Note: the PDK is modified. The flow below ran on IHP SG13G2 with a modified .lib file, in which the cells' delays, pin capacitances and power were randomly rescaled. The results are therefore not those of the original IHP SG13G2. The other PDK files (.lef, .gds, wire RC) are unchanged.

<file path="src/rtl/phase_sequencer.sv">
// Phase sequencer: walks the eight node-processor phases in order, skipping masked ones.
// Optional per-phase watchdog enabled by defining PHASE_TIMEOUT_EN.
module phase_sequencer #(
   parameter int          TO_W     = 16,
   parameter int unsigned TO_LIMIT = 1000
) (
   input  logic       clk,
   input  logic       rst,
   input  logic       start,
   input  logic       abort,
   input  logic [7:0] skip_mask,
   input  logic [7:0] phase_done,
   output logic [2:0] sel,
   output logic [7:0] en,
   output logic       busy,
   output logic       round_done,
   output logic       timeout_err
);

   typedef enum logic [1:0] {
      IDLE = 2'd0,
      RUN  = 2'd1,
      FIN  = 2'd2
   } state_t;

   state_t     state;
   logic [7:0] mask_q;
   logic [3:0] first_hit;
   logic [3:0] succ_hit;

   if (TO_W < 2 || TO_LIMIT >= (64'd1 << TO_W)) begin : g_bad_cfg
      $error("phase_sequencer: TO_LIMIT does not fit in TO_W bits");
   end

   // {found, index} of the lowest unmasked phase at or above 'from'
   function automatic logic [3:0] next_phase(input logic [7:0] m,
                                             input logic [3:0] from);
      logic [3:0] r;
      r = 4'd0;
      for (int i = 7; i >= 0; i--) begin
         if (i >= int'(from) && !m[i]) r = {1'b1, 3'(i)};
      end
      return r;
   endfunction

   always_comb begin
      first_hit = next_phase(skip_mask, 4'd0);
      succ_hit  = next_phase(mask_q, {1'b0, sel} + 4'd1);
   end

`ifdef PHASE_TIMEOUT_EN
   logic [TO_W-1:0] wd_q;
   logic            terr_q;
   assign timeout_err = terr_q;
`else
   assign timeout_err = 1'b0;
`endif

   always_ff @(posedge clk or posedge rst) begin
      if (rst) begin
         state      <= IDLE;
         sel        <= 3'd0;
         en         <= 8'd0;
         busy       <= 1'b0;
         round_done <= 1'b0;
         mask_q     <= 8'd0;
`ifdef PHASE_TIMEOUT_EN
         wd_q       <= '0;
         terr_q     <= 1'b0;
`endif
      end else begin
         unique case (state)
            IDLE: begin
               en         <= 8'd0;
               busy       <= 1'b0;
               round_done <= 1'b0;
               if (start && !abort) begin
                  mask_q <= skip_mask;
                  busy   <= 1'b1;
`ifdef PHASE_TIMEOUT_EN
                  wd_q   <= '0;
                  terr_q <= 1'b0;
`endif
                  if (first_hit[3]) begin
                     state <= RUN;
                     sel   <= first_hit[2:0];
                     en    <= 8'd1 << first_hit[2:0];
                  end else begin
                     state <= FIN;
                  end
               end
            end
            RUN: begin
               if (abort) begin
                  state <= IDLE;
                  en    <= 8'd0;
                  busy  <= 1'b0;
               end else if (phase_done[sel]) begin
`ifdef PHASE_TIMEOUT_EN
                  wd_q <= '0;
`endif
                  if (succ_hit[3]) begin
                     sel <= succ_hit[2:0];
                     en  <= 8'd1 << succ_hit[2:0];
                  end else begin
                     state      <= FIN;
                     en         <= 8'd0;
                     round_done <= 1'b1;
                  end
`ifdef PHASE_TIMEOUT_EN
               end else if (wd_q == TO_W'(TO_LIMIT)) begin
                  state  <= IDLE;
                  en     <= 8'd0;
                  busy   <= 1'b0;
                  terr_q <= 1'b1;
               end else begin
                  wd_q <= wd_q + 1'b1;
`endif
               end
            end
            FIN: begin
               // an all-masked round spends one extra cycle here before the pulse
               if (abort || round_done) begin
                  state      <= IDLE;
                  busy       <= 1'b0;
                  round_done <= 1'b0;
               end else begin
                  round_done <= 1'b1;
               end
            end
            default: begin
               state <= IDLE;
               en    <= 8'd0;
               busy  <= 1'b0;
            end
         endcase
      end
   end

endmodule
</file>
<file path="config.mk">
export PLATFORM = ihp-sg13g2
export DESIGN_NAME = phase_sequencer
export DESIGN_NICKNAME = d
export VERILOG_FILES = /design/src/rtl/phase_sequencer.sv
export SDC_FILE = /design/constraint.sdc
export NUM_CORES = 1
export LEC_CHECK = 0
export BUFFER_PORTS_ARGS = -buffer_cell sg13g2_buf_2
export CAP_MARGIN = 10
export CORE_MARGIN = 20
export CORE_UTILIZATION = 50
export CTS_BUF_LIST = sg13g2_buf_4 sg13g2_buf_8 sg13g2_buf_16
export DETAILED_ROUTE_END_ITERATION = 8
export LIB_FILES = /design/modified/sg13g2_stdcell_typ_1p20V_25C.lib
export PLACE_DENSITY = 0.74
export SYNTH_ARGS = -nofsm -noshare
export SYNTH_HDL_FRONTEND = slang
export SYNTH_SLANG_ARGS = --single-unit
</file>
<file path="constraint.sdc">
create_clock -name clk -period 5.7 [get_ports clk]
set_clock_uncertainty 0.1 [all_clocks]
set_input_delay 1.14 -clock clk [delete_from_list [all_inputs] [get_ports clk]]
set_output_delay 1.14 -clock clk [all_outputs]
set_load 0.05 [all_outputs]
</file>
<file path="ihp-sg13g2_excerpts/config.mk">
# Excerpt of ihp-sg13g2/config.mk
# A value set with ?= is a default, which the design's own settings replace.
export DONT_USE_CELLS += \
sg13g2_lgcp_1 \
sg13g2_sighold \
sg13g2_slgcp_1 \
sg13g2_dfrbp_2
export IO_PLACER_V ?= Metal2
export IO_PLACER_H ?= Metal3
export CORE_MARGIN ?= 17.5
export PLACE_DENSITY ?= 0.65
export MIN_ROUTING_LAYER    ?= Metal2
export MAX_ROUTING_LAYER    ?= Metal5
</file>
<file path="ihp-sg13g2_excerpts/tech.lef">
# Excerpt of ihp-sg13g2/lef/sg13g2_tech.lef
LAYER Metal1
  TYPE ROUTING ;
  DIRECTION HORIZONTAL ;
  PITCH 0.42 ;
  WIDTH 0.16 ;
END Metal1
LAYER Metal2
  TYPE ROUTING ;
  DIRECTION VERTICAL ;
  PITCH 0.48 ;
  WIDTH 0.20 ;
END Metal2
LAYER Metal3
  TYPE ROUTING ;
  DIRECTION HORIZONTAL ;
  PITCH 0.42 ;
  WIDTH 0.20 ;
END Metal3
LAYER Metal4
  TYPE ROUTING ;
  DIRECTION VERTICAL ;
  PITCH 0.48 ;
  WIDTH 0.20 ;
END Metal4
LAYER Metal5
  TYPE ROUTING ;
  DIRECTION HORIZONTAL ;
  PITCH 0.42 ;
  WIDTH 0.20 ;
END Metal5
# Excerpt of ihp-sg13g2/lef/sg13g2_stdcell.lef
SITE CoreSite
  CLASS CORE ;
  SIZE 0.48 BY 3.78 ;
END CoreSite
</file>
<file path="ihp-sg13g2_excerpts/setRC.tcl">
# Excerpt of ihp-sg13g2/setRC.tcl
# Resistance in kohm and capacitance in pF, per um of wire. Final timing uses extracted values instead.
set_layer_rc -layer Metal2 -resistance 2.53519E-03 -capacitance 1.69121E-04
set_layer_rc -layer Metal3 -resistance 1.54329E-03 -capacitance 1.82832E-04
set_layer_rc -layer Metal4 -resistance 6.31424E-04 -capacitance 1.66454E-04
set_layer_rc -layer Metal5 -resistance 6.84051E-04 -capacitance 8.57431E-05
set_wire_rc -signal -resistance 2.07259E-03 -capacitance 1.73072E-04
set_wire_rc -clock -resistance 2.48603E-03 -capacitance 1.44812E-04
</file>
<file path="ihp-sg13g2_excerpts/modified/cells.lib">
/* modified .lib (not the original values) */
/* Excerpt of the modified library that the flow read. Cells: for some kinds of gate, the type with
   the most total area after synthesis (run 1). It also covers part of the worst setup path after
   synthesis (run 1). Delay tables are given for some arcs of that path, cut to the rows and columns
   near its slews and loads. Of an arc's conditions, only those that set its delay on the path are
   kept. The other tables are samples, cut to their first index points. Other cells, attributes and
   tables are omitted. */
/* /design/modified/sg13g2_stdcell_typ_1p20V_25C.lib (modified) */
library (sg13g2_stdcell_typ_1p20V_25C) {
  delay_model : table_lookup;
  capacitive_load_unit (1,pf);
  leakage_power_unit : "1pW";
  time_unit : "1ns";
  voltage_unit : "1V";
  input_threshold_pct_fall : 50;
  input_threshold_pct_rise : 50;
  nom_voltage : 1.2;
  output_threshold_pct_fall : 50;
  output_threshold_pct_rise : 50;
  slew_lower_threshold_pct_fall : 20;
  slew_lower_threshold_pct_rise : 20;
  slew_upper_threshold_pct_fall : 80;
  slew_upper_threshold_pct_rise : 80;
  power_lut_template (POWER_7x7ds1) {
    variable_1 : input_transition_time;
    variable_2 : total_output_net_capacitance;
  }
  lu_table_template (TIMING_DELAY_7x7ds1) {
    variable_1 : input_net_transition;
    variable_2 : total_output_net_capacitance;
  }
  power_lut_template (passive_POWER_7x1ds1) {
    variable_1 : input_transition_time;
  }
  cell (sg13g2_a22oi_1) {
    area : 10.8486;
    cell_leakage_power : 219.407;
    pin (Y) {
      direction : "output";
      function : "!((A1*A2)+(B1*B2))";
      timing () {
        related_pin : "A1";
        timing_sense : negative_unate;
        timing_type : combinational;
        cell_rise (TIMING_DELAY_7x7ds1) {
          index_1 ("0.0186, 0.0966");
          index_2 ("0.001, 0.0234");
          values ( \
            "0.0843575, 0.289458", \
            "0.127964, 0.341415" \
          );
        }
      }
    }
    pin (A1) {
      direction : "input";
      capacitance : 0.00325879;
    }
    pin (A2) {
      direction : "input";
      capacitance : 0.00325047;
    }
    pin (B1) {
      direction : "input";
      capacitance : 0.00318976;
    }
    pin (B2) {
      direction : "input";
      capacitance : 0.00316616;
    }
  }
  cell (sg13g2_and2_1) {
    area : 9.072;
    cell_leakage_power : 145.867;
    pin (X) {
      direction : "output";
      function : "(A*B)";
      timing () {
        related_pin : "A";
        timing_sense : positive_unate;
        timing_type : combinational;
        cell_rise (TIMING_DELAY_7x7ds1) {
          index_1 ("0.0186, 0.0966, 0.174");
          index_2 ("0.001, 0.0234");
          values ( \
            "0.108728, 0.221534", \
            "0.161519, 0.275922", \
            "0.196162, 0.31192" \
          );
        }
      }
    }
    pin (A) {
      direction : "input";
      capacitance : 0.0021866;
    }
    pin (B) {
      direction : "input";
      capacitance : 0.00218106;
    }
  }
  cell (sg13g2_buf_1) {
    area : 7.2576;
    pin (X) {
      direction : "output";
      function : "A";
      timing () {
        related_pin : "A";
        timing_sense : positive_unate;
        timing_type : combinational;
        cell_rise (TIMING_DELAY_7x7ds1) {
          index_1 ("0.174, 0.3294");
          index_2 ("0.001, 0.0234, 0.039");
          values ( \
            "0.110015, 0.181026, 0.227204", \
            "0.140882, 0.214866, 0.260957" \
          );
        }
      }
    }
    pin (A) {
      direction : "input";
      capacitance : 0.00264817;
    }
  }
  cell (sg13g2_buf_16) {
    area : 45.36;
    cell_leakage_power : 1787.15;
    pin (X) {
      direction : "output";
      function : "A";
    }
    pin (A) {
      direction : "input";
      capacitance : 0.0199484;
    }
  }
  cell (sg13g2_dfrbpq_1) {
    area : 48.9888;
    cell_leakage_power : 377.782;
    pin (Q) {
      direction : "output";
      function : "IQ";
      timing () {
        related_pin : "CLK";
        timing_sense : non_unate;
        timing_type : rising_edge;
        cell_rise (TIMING_DELAY_7x7ds1) {
          index_1 ("0.0186, 0.0966, 0.174");
          index_2 ("0.001, 0.0234, 0.039");
          values ( \
            "0.135991, 0.192754, 0.230439", \
            "0.168678, 0.225941, 0.263727", \
            "0.19101, 0.248168, 0.285944" \
          );
        }
      }
    }
    pin (CLK) {
      direction : "input";
      capacitance : 0.00282507;
      internal_power () {
        rise_power (passive_POWER_7x1ds1) {
          index_1 ("0.0186, 0.0966");
          values ( \
            "0.0144713, 0.0139653" \
          );
        }
      }
    }
    pin (D) {
      direction : "input";
      capacitance : 0.00144801;
    }
    pin (RESET_B) {
      direction : "input";
      capacitance : 0.00518839;
    }
    ff (IQ,IQN) {
      clear : "RESET_B'";
      clocked_on : "CLK";
      next_state : "D";
    }
  }
  cell (sg13g2_inv_1) {
    area : 5.4432;
    cell_leakage_power : 96.3949;
    pin (Y) {
      direction : "output";
      function : "!(A)";
      timing () {
        related_pin : "A";
        timing_sense : negative_unate;
        timing_type : combinational;
        cell_rise (TIMING_DELAY_7x7ds1) {
          index_1 ("0.0186, 0.0966");
          index_2 ("0.001, 0.0234");
          values ( \
            "0.0347543, 0.143476", \
            "0.0673184, 0.215271" \
          );
        }
      }
    }
    pin (A) {
      direction : "input";
      capacitance : 0.00321154;
    }
  }
  cell (sg13g2_mux2_1) {
    area : 18.144;
    cell_leakage_power : 214.315;
    pin (X) {
      direction : "output";
      function : "(!S*A0)+(S*A1)";
      timing () {
        related_pin : "A0";
        timing_sense : positive_unate;
        timing_type : combinational;
        cell_fall (TIMING_DELAY_7x7ds1) {
          index_1 ("0.0186, 0.0966");
          index_2 ("0.001, 0.0234, 0.039");
          values ( \
            "0.148694, 0.262572, 0.319912", \
            "0.197038, 0.312585, 0.370211" \
          );
        }
      }
    }
    pin (A0) {
      direction : "input";
      capacitance : 0.00297519;
    }
    pin (A1) {
      direction : "input";
      capacitance : 0.00308653;
    }
    pin (S) {
      direction : "input";
      capacitance : 0.00540383;
    }
  }
  cell (sg13g2_mux4_1) {
    area : 38.1024;
    pin (X) {
      direction : "output";
      function : "(A0*(!S0*!S1))+(A1*(S0*!S1))+(A2*(!S0*S1))+(A3*(S0*S1))";
      timing () {
        related_pin : "A3";
        timing_sense : positive_unate;
        timing_type : combinational;
        cell_fall (TIMING_DELAY_7x7ds1) {
          index_1 ("0.0186, 0.0966");
          index_2 ("0.001, 0.0234");
          values ( \
            "0.262618, 0.386464", \
            "0.309409, 0.433039" \
          );
        }
      }
    }
    pin (A0) {
      direction : "input";
      capacitance : 0.00297717;
    }
    pin (A1) {
      direction : "input";
      capacitance : 0.00295292;
    }
    pin (A2) {
      direction : "input";
      capacitance : 0.00297572;
    }
    pin (A3) {
      direction : "input";
      capacitance : 0.00304181;
    }
    pin (S0) {
      direction : "input";
      capacitance : 0.00882619;
    }
    pin (S1) {
      direction : "input";
      capacitance : 0.00536931;
    }
  }
  cell (sg13g2_nand2_1) {
    area : 7.2576;
    cell_leakage_power : 69.8712;
    pin (Y) {
      direction : "output";
      function : "!(A*B)";
      timing () {
        related_pin : "B";
        timing_sense : negative_unate;
        timing_type : combinational;
        cell_fall (TIMING_DELAY_7x7ds1) {
          index_1 ("0.0966, 0.174");
          index_2 ("0.001, 0.0234, 0.039");
          values ( \
            "0.096108, 0.265747, 0.36954", \
            "0.119094, 0.316138, 0.425043" \
          );
        }
      }
      internal_power () {
        related_pin : "B";
        rise_power (POWER_7x7ds1) {
          index_1 ("0.0186, 0.0966, 0.174");
          index_2 ("0.001, 0.0234");
          values ( \
            "0.00224424, 0.00241398", \
            "0.00206872, 0.00225736", \
            "0.00220257, 0.00218641" \
          );
        }
      }
    }
    pin (A) {
      direction : "input";
      capacitance : 0.00268391;
    }
    pin (B) {
      direction : "input";
      capacitance : 0.00276965;
    }
  }
  cell (sg13g2_nor2_1) {
    area : 7.2576;
    cell_leakage_power : 75.4604;
    pin (Y) {
      direction : "output";
      function : "!(A+B)";
      timing () {
        related_pin : "A";
        timing_sense : negative_unate;
        timing_type : combinational;
        cell_rise (TIMING_DELAY_7x7ds1) {
          index_1 ("0.0186, 0.0966, 0.174");
          index_2 ("0.001, 0.0234, 0.039");
          values ( \
            "0.0524349, 0.216146, 0.32837", \
            "0.0820133, 0.25505, 0.367651", \
            "0.098085, 0.288995, 0.403033" \
          );
        }
      }
    }
    pin (A) {
      direction : "input";
      capacitance : 0.00255417;
    }
    pin (B) {
      direction : "input";
      capacitance : 0.00245201;
    }
  }
  cell (sg13g2_o21ai_1) {
    area : 9.072;
    cell_leakage_power : 130.439;
    pin (Y) {
      direction : "output";
      function : "!((A1+A2)*B1)";
      timing () {
        related_pin : "A1";
        timing_sense : negative_unate;
        timing_type : combinational;
        cell_rise (TIMING_DELAY_7x7ds1) {
          index_1 ("0.0186, 0.0966");
          index_2 ("0.001, 0.0234");
          values ( \
            "0.106946, 0.357803", \
            "0.152557, 0.409651" \
          );
        }
      }
      timing () {
        related_pin : "B1";
        timing_sense : negative_unate;
        timing_type : combinational;
        when : "(!A1 * A2)";
        cell_rise (TIMING_DELAY_7x7ds1) {
          index_1 ("0.0966, 0.174, 0.3294");
          index_2 ("0.001, 0.0234");
          values ( \
            "0.0799872, 0.23561", \
            "0.10002, 0.29352", \
            "0.128411, 0.386522" \
          );
        }
      }
      internal_power () {
        related_pin : "B1";
        rise_power (POWER_7x7ds1) {
          index_1 ("0.0186, 0.0966");
          index_2 ("0.001, 0.0234");
          values ( \
            "0.00165709, 0.00215961", \
            "0.00150703, 0.00192866" \
          );
        }
      }
    }
    pin (A1) {
      direction : "input";
      capacitance : 0.00343898;
    }
    pin (A2) {
      direction : "input";
      capacitance : 0.00340741;
    }
    pin (B1) {
      direction : "input";
      capacitance : 0.00327382;
    }
  }
  cell (sg13g2_or3_1) {
    area : 12.7008;
    cell_leakage_power : 104.854;
    pin (X) {
      direction : "output";
      function : "(A+B+C)";
      timing () {
        related_pin : "A";
        timing_sense : positive_unate;
        timing_type : combinational;
        cell_rise (TIMING_DELAY_7x7ds1) {
          index_1 ("0.0186, 0.0966");
          index_2 ("0.001, 0.0234, 0.039");
          values ( \
            "0.0981257, 0.200939, 0.267379", \
            "0.160272, 0.263685, 0.330063" \
          );
        }
      }
    }
    pin (A) {
      direction : "input";
      capacitance : 0.00290554;
    }
    pin (B) {
      direction : "input";
      capacitance : 0.00283095;
    }
    pin (C) {
      direction : "input";
      capacitance : 0.00269145;
    }
  }
  cell (sg13g2_tielo) {
    area : 7.2576;
    cell_leakage_power : 90.2429;
    pin (L_LO) {
      direction : "output";
      function : "0";
    }
  }
}
</file>
(results with the modified .lib)
; Cells and area after synthesis (run 1), for the excerpt's cell types
[synth_cells_by_type]
columns = cell, n, total_area_um2
row1 = dfrbpq_1, 22, 1077.8
row2 = o21ai_1, 23, 208.7
row3 = nand2_1, 16, 116.1
row4 = mux2_1, 6, 108.9
row5 = a22oi_1, 10, 108.5
row6 = inv_1, 19, 103.4
row7 = buf_16, 2, 90.7
row8 = mux4_1, 2, 76.2
row9 = nor2_1, 10, 72.6
row10 = and2_1, 6, 54.4
row11 = buf_1, 4, 29.0
row12 = or3_1, 1, 12.7
row13 = tielo, 1, 7.3
row14 = other types (17), 53, 580.6
row15 = all cells, 175, 2646.8

; Slew, load and delay along the worst setup path after synthesis (run 1)
; OpenSTA, ideal clock, no wires.
[synth_path_start]
path_kind = input to register
port_arrival_ns = 1.1400
[synth_path_arcs]
columns = cell, arc, edge_in_out, input_transition_ns, fanout, load_cap_pF, arc_delay_ns
row1 = mux4_1, A3 to X, fall to fall, 0.0000, 1, 0.0029, 0.2621
row2 = mux2_1, A0 to X, fall to fall, 0.0661, 3, 0.0087, 0.2175
row3 = o21ai_1, A1 to Y, fall to rise, 0.0796, 4, 0.0161, 0.3152
row4 = buf_1, A to X, rise to rise, 0.3119, 10, 0.0312, 0.2342
row5 = nand2_1, B to Y, rise to fall, 0.1453, 1, 0.0032, 0.1288
row6 = o21ai_1, B1 to Y, fall to rise, 0.0974, 1, 0.0014, 0.0832
[synth_path_end]
arrival_ns = 2.3811
required_ns = 5.4654
path_slack_ns = 3.0842

(results with the modified .lib)
==> results.ini, run 1 <==
[worst_setup_path]
cp_max_fo = 8
reg2reg_setup_slack_ns = 3.38
critPathArrivalTime_ns = 2.79
required_ns = 5.67
worstSetupEndpointType = register
crit_top_cell = o21ai_1
timing.rr.start = sel[0]
critPathSlowestCell = o21ai_1
path_cells = buf_2 -> mux4_1 -> mux2_1 -> o21ai_1 -> buf_1 -> nand2_1 -> o21ai_1
max_stage_delay_ns = 0.50
critPathLaunchType = input port
r2r-end = sel[1]
worst_path_dominant_cell_family = compound AO/OA/AOI/OAI gates
critPathKind = input port to register
cp_num_buf_inv = 2
reg2reg_depth = 7

[grt]
grt_pass1_vias = 1431
grt_pass1_wl_microns = 8500
grtUsagemetal3_pct = 10.5
antenna_found_initial = 0
grt_max_degree = 9
gr-total-overflow = 0
use_metal4_pct = 0.0771
grt_use_metal2_pct = 14.1
grt-busiest-layer = Metal2
grt.total_usage_pct = 6.08

[sta]
slew_headroom_pct = 79.0
worstMarginPinSlew_ns = 0.527
finalHoldViolations = 0
holdWs_ns = 0.220
setup_violations = 0
worst_slack_ns = 2.88
final_max_slew_viol_count = 0
fin_crit_sh_pct = 49.5
final.min_clock_period_ns = 2.82
drv_fanout = 0
max_freq_mhz = 355
tns_ns = 0
grt_setup_unrepaired = false

[layout]
drive_above_1_share_pct = 19.0
nNetsFinal = 236
nFillCells = 266
antennaDiodeCount = 0
area_delta_synth_final_pct = 11.5
utilization_pct = 59.9

[yosys]
ys_ff_latch = 22
synth_compound_area_share_pct = 18.7
synth.net_count = 195
synth_comb_area_leader = simple AND/OR/NAND/NOR gates
synth_seq_area_share_pct = 40.7
synth_mux_area_share_pct = 7.75
yosys-top-cells-area = dfrbpq_1 41%, o21ai_1 7.9%, nand2_1 4.4%
yosysUniqueCellTypes = 30
synth_commonest_cells = 23 x o21ai_1, 22 x dfrbpq_1, 19 x inv_1, 16 x nand2_1
yosys.area_share.simple_pct = 23.6
synth_ff_type = dfrbpq_1
synth_top_area_share_pct = 40.7
yosysMostFrequentCell = o21ai_1
yosysTopAreaCell = dfrbpq_1
synth_xor_area_share_pct = 0
netlist_area_sq_um = 2650
synth.avg_cell_area_sq_um = 15.1
synthCells = 175
yosys_warnings = 1

[placement]
gp_congestion = 0.530
port_buffers = 32
dp_hpwl_microns = 4440
place_ws_ns = 2.68

[cts]
clock-root-buffer = buf_4
cts_tree = done
clock_path_buffers = 2
cts.repair.resized = 0
cts_setup_buffers = 0
cts-buffers-inserted = 5
clk_pin_slew_ns = 0.04
hold_buffers = 0
cts.htree.levels = 2
cts_sinks = 22
clock_latency_ns = 0.21

[route]
vias = 1399
post_drt_wl_per_cell_microns = 25.1
dr.pass1.iters = 4
wl_metal3_microns = 2650
drc = 0
metal4_length_microns = 182
drt-total-wl_microns = 5430
wl_metal2_microns = 2600
ant_nets = 0
drtIter0Drc = 108
via_per_inst = 6.48

[floorplanning]
die_w_microns = 113
initial_utilization_pct = 53.7
die_area_sq_um = 12700
coreArea_sq_um = 4930
die_h_microns = 113
num_rows = 18
tap_cells = 0
ios = 34

[hold_path]
whs_endpoint = en[7]
timing.hold.worst_path_depth = 2
hold_path.class = register to register
hp-start = en[7]

[run]
cap_violations = 0

[power_and_ir_drop]
ir_drop_mv = 1.43
power_density_nw_per_um2 = 205
p_leak_nw = 198
p_total_w = 0.000605

[status]
outcome = complete, no violations

==> cell type report <==
cell class / instances / area (sq um) / area share, %
Timing Repair Buffer: 41 / 356 / 12.0
Sequential cell: 22 / 1080 / 36.5
Clock inverter: 2 / 10.9 / 0.369
Clock buffer: 5 / 72.6 / 2.46
Multi-Input combinational cell: 126 / 1320 / 44.9
Tie cell: 1 / 7.26 / 0.246
Inverter: 19 / 103 / 3.50
==> placed cells by master (no fill, tap or decap) <==
master     n
buf_2     32
o21ai_1   23
dfrbpq_1  22
inv_1     21
nand2_1   16
nor2_1    10
a22oi_1   10
buf_1      9
mux2_1     6
nor2b_1    6
and2_1     6
nand4_1    6
a21oi_1    6
nand2b_1   5
nor4_1     5
buf_4      5
nand3_1    4
a21o_1     4
nor3_1     3
a221oi_1   3
and3_1     2
mux4_1     2
a21oi_2    2
nand3b_1   2
nor2_2     1
or3_1      1
or2_1      1
and4_1     1
mux2_2     1
tielo      1
==> cells by family (layout without fill, tap and decap cells) <==
family,count (synthesis),in the layout
muxes,9,9
AOI/OAI and AO/OA,48,48
DFF,22,22
other,1,1
and+or+nand+nor,69,69
buffers and inverters,26,67
==> metal layers <==
metal / up-vias / part of all wire [%]
Metal5: - / 0
Metal4: 0 / 3.4
Metal3: 36 / 49
Metal2: 643 / 48
Metal1: 720 / -
==> how the worst max path moves through the flow <==
stage | from | end | cells after the start
finish | phase_done[5] | en[3] | 7
global route | phase_done[5] | en[7] | 7
CTS | phase_done[5] | en[3] | 7
detailed placement | phase_done[5] | en[3] | 7
global placement | phase_done[7] | en[3] | 7
floorplan | phase_done[5] | en[0] | 6
==> power breakdown <==
part	internal, W	switching, W	total (W)
sequential	0.000321	0.0000213	0.000342
clock	0.0000387	0.0000349	0.0000738
combinational	0.0000768	0.000112	0.000189
total	0.000436	0.000168	0.000605
==> flip-flops by register name (all words and copies together), names as in the netlist <==
signal / count
sel: 3
busy: 1
mask_q: 7
state: 2
round_done: 1
en: 8
==> tightest hold or removal path: stages, from the launching register on <==
cell and delay, ns:
dfrbpq_1 0.16, nand2_1 0.06, o21ai_1 0.07
==> stage by stage <==
step | cell area, sq um | cells
4_1_cts | 2950 | 216
5_1_grt | 2950 | 216
2_1_floorplan | 2650 | 175
3_3_place_gp | 2870 | 209
3_5_place_dp | 2870 | 209
6_report | 2950 | 216
(Power assumes the default switching activity.)
==> inputs of run 2 (changes only) <==
--- a/config.mk
+++ b/config.mk
@@ -12,7 +12,7 @@
 export CTS_BUF_LIST = sg13g2_buf_4 sg13g2_buf_8 sg13g2_buf_16
 export DETAILED_ROUTE_END_ITERATION = 8
 export LIB_FILES = /design/modified/sg13g2_stdcell_typ_1p20V_25C.lib
-export PLACE_DENSITY = 0.74
+export PLACE_DENSITY = 0.77
 export SYNTH_ARGS = -nofsm -noshare
 export SYNTH_HDL_FRONTEND = slang
 export SYNTH_SLANG_ARGS = --single-unit
==> constraint.sdc (replaced) <==
create_clock -name clk -period 2.4 [get_ports clk]
set_clock_uncertainty 0.1 [all_clocks]
set_input_delay 0.48 -clock clk [delete_from_list [all_inputs] [get_ports clk]]
set_output_delay 0.48 -clock clk [all_outputs]
set_load 0.05 [all_outputs]
(results with the modified .lib)
==> results.ini, run 2 (synthesized netlist as in run 1, its figures left out) <==
[hold_path]
hp-start = en[3]
whs_endpoint = en[3]
timing.hold.worst_path_depth = 2
hold_path.class = register to register

[sta]
finalHoldViolations = 0
slew_headroom_pct = 80.4
setup_violations = 0
worst_slack_ns = 0.166
grt_setup_unrepaired = false
max_freq_mhz = 448
fin_crit_sh_pct = 93.1
worstMarginPinSlew_ns = 0.491
final.min_clock_period_ns = 2.23
tns_ns = 0
final_max_slew_viol_count = 0
drv_fanout = 0
holdWs_ns = 0.217

[cts]
clock-root-buffer = buf_4
cts.htree.levels = 2
cts_sinks = 22
cts.repair.resized = 0
cts-buffers-inserted = 5
cts_setup_buffers = 0
clk_pin_slew_ns = 0.05
cts_tree = done
clock_path_buffers = 2
clock_latency_ns = 0.21
hold_buffers = 0

[grt]
grt.total_usage_pct = 6.33
grt_pass1_wl_microns = 8730
grt_max_degree = 9
grt_pass1_vias = 1416
gr-total-overflow = 0
antenna_found_initial = 0

[layout]
drive_above_1_share_pct = 18.6
design_area_sq_um = 2980
top_register = en
mostFrequentLayoutCells = 32 x buf_2, 23 x o21ai_1, 22 x dfrbpq_1
nFillCells = 269
largest_reg_flops = 8
area_delta_synth_final_pct = 12.6
top_regs = en: 8 flops, mask_q: 7 flops, sel: 3 flops
nNetsFinal = 240
final_common_cell = buf_2
antennaDiodeCount = 0

[placement]
placed_cell_area_sq_um = 2900
dp_hpwl_microns = 4350
place_ws_ns = 0.258
port_buffers = 32
gp_congestion = 0.547

[run]
cap_violations = 0

[worst_setup_path]
cp_max_fo = 8
r2r-end = sel[0]
timing.rr.start = sel[0]
worstSetupEndpointType = register
reg2reg_setup_slack_ns = 0.17
critPathLaunchType = register
reg2reg_depth = 7
critPathKind = register to register
critPathArrivalTime_ns = 2.21
required_ns = 2.37

[route]
dr.pass1.iters = 4
drtIter0Drc = 131
post_drt_wl_per_cell_microns = 25.3
drt-total-wl_microns = 5560
drc = 0
ant_nets = 0
vias = 1482
via_per_inst = 6.74

[floorplanning]
die_area_sq_um = 12700
tap_cells = 0
die_w_microns = 113
ios = 34
num_rows = 18
die_h_microns = 113
initial_utilization_pct = 53.7
coreArea_sq_um = 4930

[status]
outcome = complete, no violations

[power_and_ir_drop]
p_leak_nw = 190
ir_drop_mv = 3.14
power_density_nw_per_um2 = 488

==> run 2: cell count changes in the layout (fill, tap and decap cells not counted) <==
cell,change
buf_1,+4
==> run 2: where the power goes <==
part | switching, W | internal (W)
sequential | 0.0000475 | 0.000761
combinational | 0.000275 | 0.000190
clock | 0.0000900 | 0.0000921
total | 0.000412 | 0.00104
==> run 2: metal layers <==
layer,track usage (%),wire length (microns),vias to the layer above
Metal2,14.9,2560,663
Metal1,-,-,729
Metal4,0.771,397,4
Metal5,0,7,-
Metal3,10.3,2590,86
==> run 2: final cells by class <==
type                       count  area [sq um]  area share (%)
clock buffer                   5          72.6            2.43
clock inverter                 2          10.9           0.365
inverter                      19           103            3.47
multi-input combinational    126          1320            44.4
sequential                    22          1080            36.2
tie                            1          7.26           0.243
timing repair buffer          45           385            12.9
==> run 2: worst max-delay path by stage <==
stage / start / end / slack, ns / cells after the start
floorplan: sel[0] / en[0] / 0.41 / 6
global placement: phase_done[7] / sel[2] / 0.31 / 6
detailed placement: sel[0] / sel[1] / 0.26 / 7
CTS: sel[0] / sel[0] / 0.22 / 7
global route: sel[0] / sel[0] / 0.01 / 7
finish: sel[0] / sel[0] / 0.17 / 7
==> run 2: per-stage QoR <==
stage	power (W)	utilization, %	std cells
detailed placement	0.00127	58.8	213
finish	0.00146	60.4	220
global placement	0.00126	58.8	213
floorplan	0.00122	-	175
CTS	0.00146	60.4	220
global route	0.00152	60.4	220
==> run 2: worst max-delay path, cell delays in order (launching register included) <==
cell and delay, ns:
dfrbpq_1 0.28, buf_1 0.18, o21ai_1 0.14, a22oi_1 0.31, nand3b_1 0.29, a22oi_1 0.41, a21oi_1 0.17, a22oi_1 0.20
==> inputs of run 3 (changes only) <==
--- a/config.mk
+++ b/config.mk
@@ -7,6 +7,7 @@
 export LEC_CHECK = 0
 export BUFFER_PORTS_ARGS = -buffer_cell sg13g2_buf_2
 export CAP_MARGIN = 10
+export CORE_ASPECT_RATIO = 0.8
 export CORE_MARGIN = 20
 export CORE_UTILIZATION = 50
 export CTS_BUF_LIST = sg13g2_buf_4 sg13g2_buf_8 sg13g2_buf_16
(results with the modified .lib)
==> results.ini, run 3 (synthesized netlist as in run 1, its figures left out) <==
[status]
outcome = complete, no violations

[cts]
cts_tree = done
hold_buffers = 0
cts.htree.levels = 2
clk_pin_slew_ns = 0.05
clock_path_buffers = 2
cts.repair.resized = 0
cts_sinks = 22
cts-buffers-inserted = 5
clock_latency_ns = 0.20
cts_setup_buffers = 0
clock-root-buffer = buf_4

[route]
ant_nets = 0
drt-total-wl_microns = 5640
post_drt_wl_per_cell_microns = 25.4
vias = 1456
via_per_inst = 6.56
drc = 0
drtIter0Drc = 161
dr.pass1.iters = 4

[layout]
design_area_sq_um = 3000
stdcell_count = 222
area_delta_synth_final_pct = 13.2
drive_above_1_share_pct = 18.5
top_regs = en: 8 flops, mask_q: 7 flops, sel: 3 flops
nNetsFinal = 242
antennaDiodeCount = 0
mostFrequentLayoutCells = 32 x buf_2, 23 x o21ai_1, 22 x dfrbpq_1
final_common_cell = buf_2
top_register = en
largest_reg_flops = 8

[worst_setup_path]
r2r-end = sel[1]
critPathLaunchType = register
critPathSlowestCell = a22oi_1
path_cells = buf_1 -> a21oi_2 -> a22oi_1 -> nand3b_1 -> a22oi_1 -> a221oi_1 -> a21o_1
reg2reg_setup_slack_ns = 0.18
critPathArrivalTime_ns = 2.22
worstSetupEndpointType = register
reg2reg_depth = 7
crit_top_cell = a22oi_1
max_stage_delay_ns = 0.40
critPathKind = register to register
required_ns = 2.40
timing.rr.start = sel[1]
cp_max_fo = 8

[sta]
drv_fanout = 0
slew_headroom_pct = 79.9
fin_crit_sh_pct = 92.4
final_max_slew_viol_count = 0
worstMarginPinSlew_ns = 0.504
final.min_clock_period_ns = 2.22
tns_ns = 0
max_freq_mhz = 451
setup_violations = 0
grt_setup_unrepaired = false
finalHoldViolations = 0

[grt]
grt_pass1_wl_microns = 9040
grt_max_degree = 9
gr-total-overflow = 0
grt.total_usage_pct = 6.32
antenna_found_initial = 0
grt_pass1_vias = 1468

[floorplanning]
tap_cells = 0
num_rows = 16
die_w_microns = 121
ios = 34
initial_utilization_pct = 54.0
coreArea_sq_um = 4910
die_h_microns = 105
die_area_sq_um = 12800

[placement]
dp_cells = 215
gp_congestion = 0.518
dp_hpwl_microns = 4690
port_buffers = 32
placed_cell_area_sq_um = 2910

[run]
cap_violations = 0

[hold_path]
hold_path.class = register to register
timing.hold.worst_path_depth = 2
hp-start = en[1]
whs_endpoint = en[1]

[power_and_ir_drop]
p_total_w = 0.00145
power_density_nw_per_um2 = 484
ir_drop_mv = 2.78
p_leak_nw = 186

==> run 3: cell count changes in the layout (fill, tap and decap cells not counted), sizes merged <==
cell and change:
buf +2
==> run 3: where the power goes <==
| part | total [W] | internal (W) | switching, W |
|---|---|---|---|
| logic | 0.000474 | 0.000191 | 0.000282 |
| registers | 0.000805 | 0.000762 | 0.0000434 |
| clock network | 0.000171 | 0.0000919 | 0.0000794 |
==> run 3: cell type report <==
type                       count  area, sq um
inverter                      19          103
multi-input combinational    126         1320
tie                            1         7.26
fill                         275         1910
sequential                    22         1080
clock buffer                   5         72.6
timing repair buffer          47          399
clock inverter                 2         10.9
==> run 3: metrics by stage <==
| step | hold slack (ns) | setup WS, ns | util, % |
|---|---|---|---|
| 3_3_place_gp | 0.208 | 0.333 | 59.4 |
| 5_1_grt | 0.238 | 0.0585 | 61.1 |
| 2_1_floorplan | 0.235 | 0.412 | - |
| 3_5_place_dp | 0.207 | 0.274 | 59.4 |
| 6_report | 0.212 | 0.181 | 61.1 |
| 4_1_cts | 0.218 | 0.248 | 61.1 |
==> run 3: worst max path at each step <==
stage	cells past startpoint	from	slack, ns	to
floorplan	6	sel[0]	0.41	en[0]
global placement	6	phase_done[7]	0.33	sel[2]
detailed placement	6	sel[1]	0.27	sel[2]
CTS	6	sel[1]	0.25	sel[2]
global route	6	sel[2]	0.06	sel[2]
finish	7	sel[1]	0.18	sel[1]
==> run 3: layer usage <==
metal   vias up  global-route usage (%)  routed length, microns
Metal5        -                       0                       0
Metal4        0                   0.300                     302
Metal3       63                    10.9                    2760
Metal2      662                    14.5                    2580
Metal1      731                       -                       -
==> run 3: worst max-delay path, delay by kind of cell, from the launching register on <==
family                 cells  cell delay, ns
flip-flops                 1            0.19
buffers and inverters      1            0.18
AO/OA/AOI/OAI              5            1.35
AND/OR/NAND/NOR            1            0.30
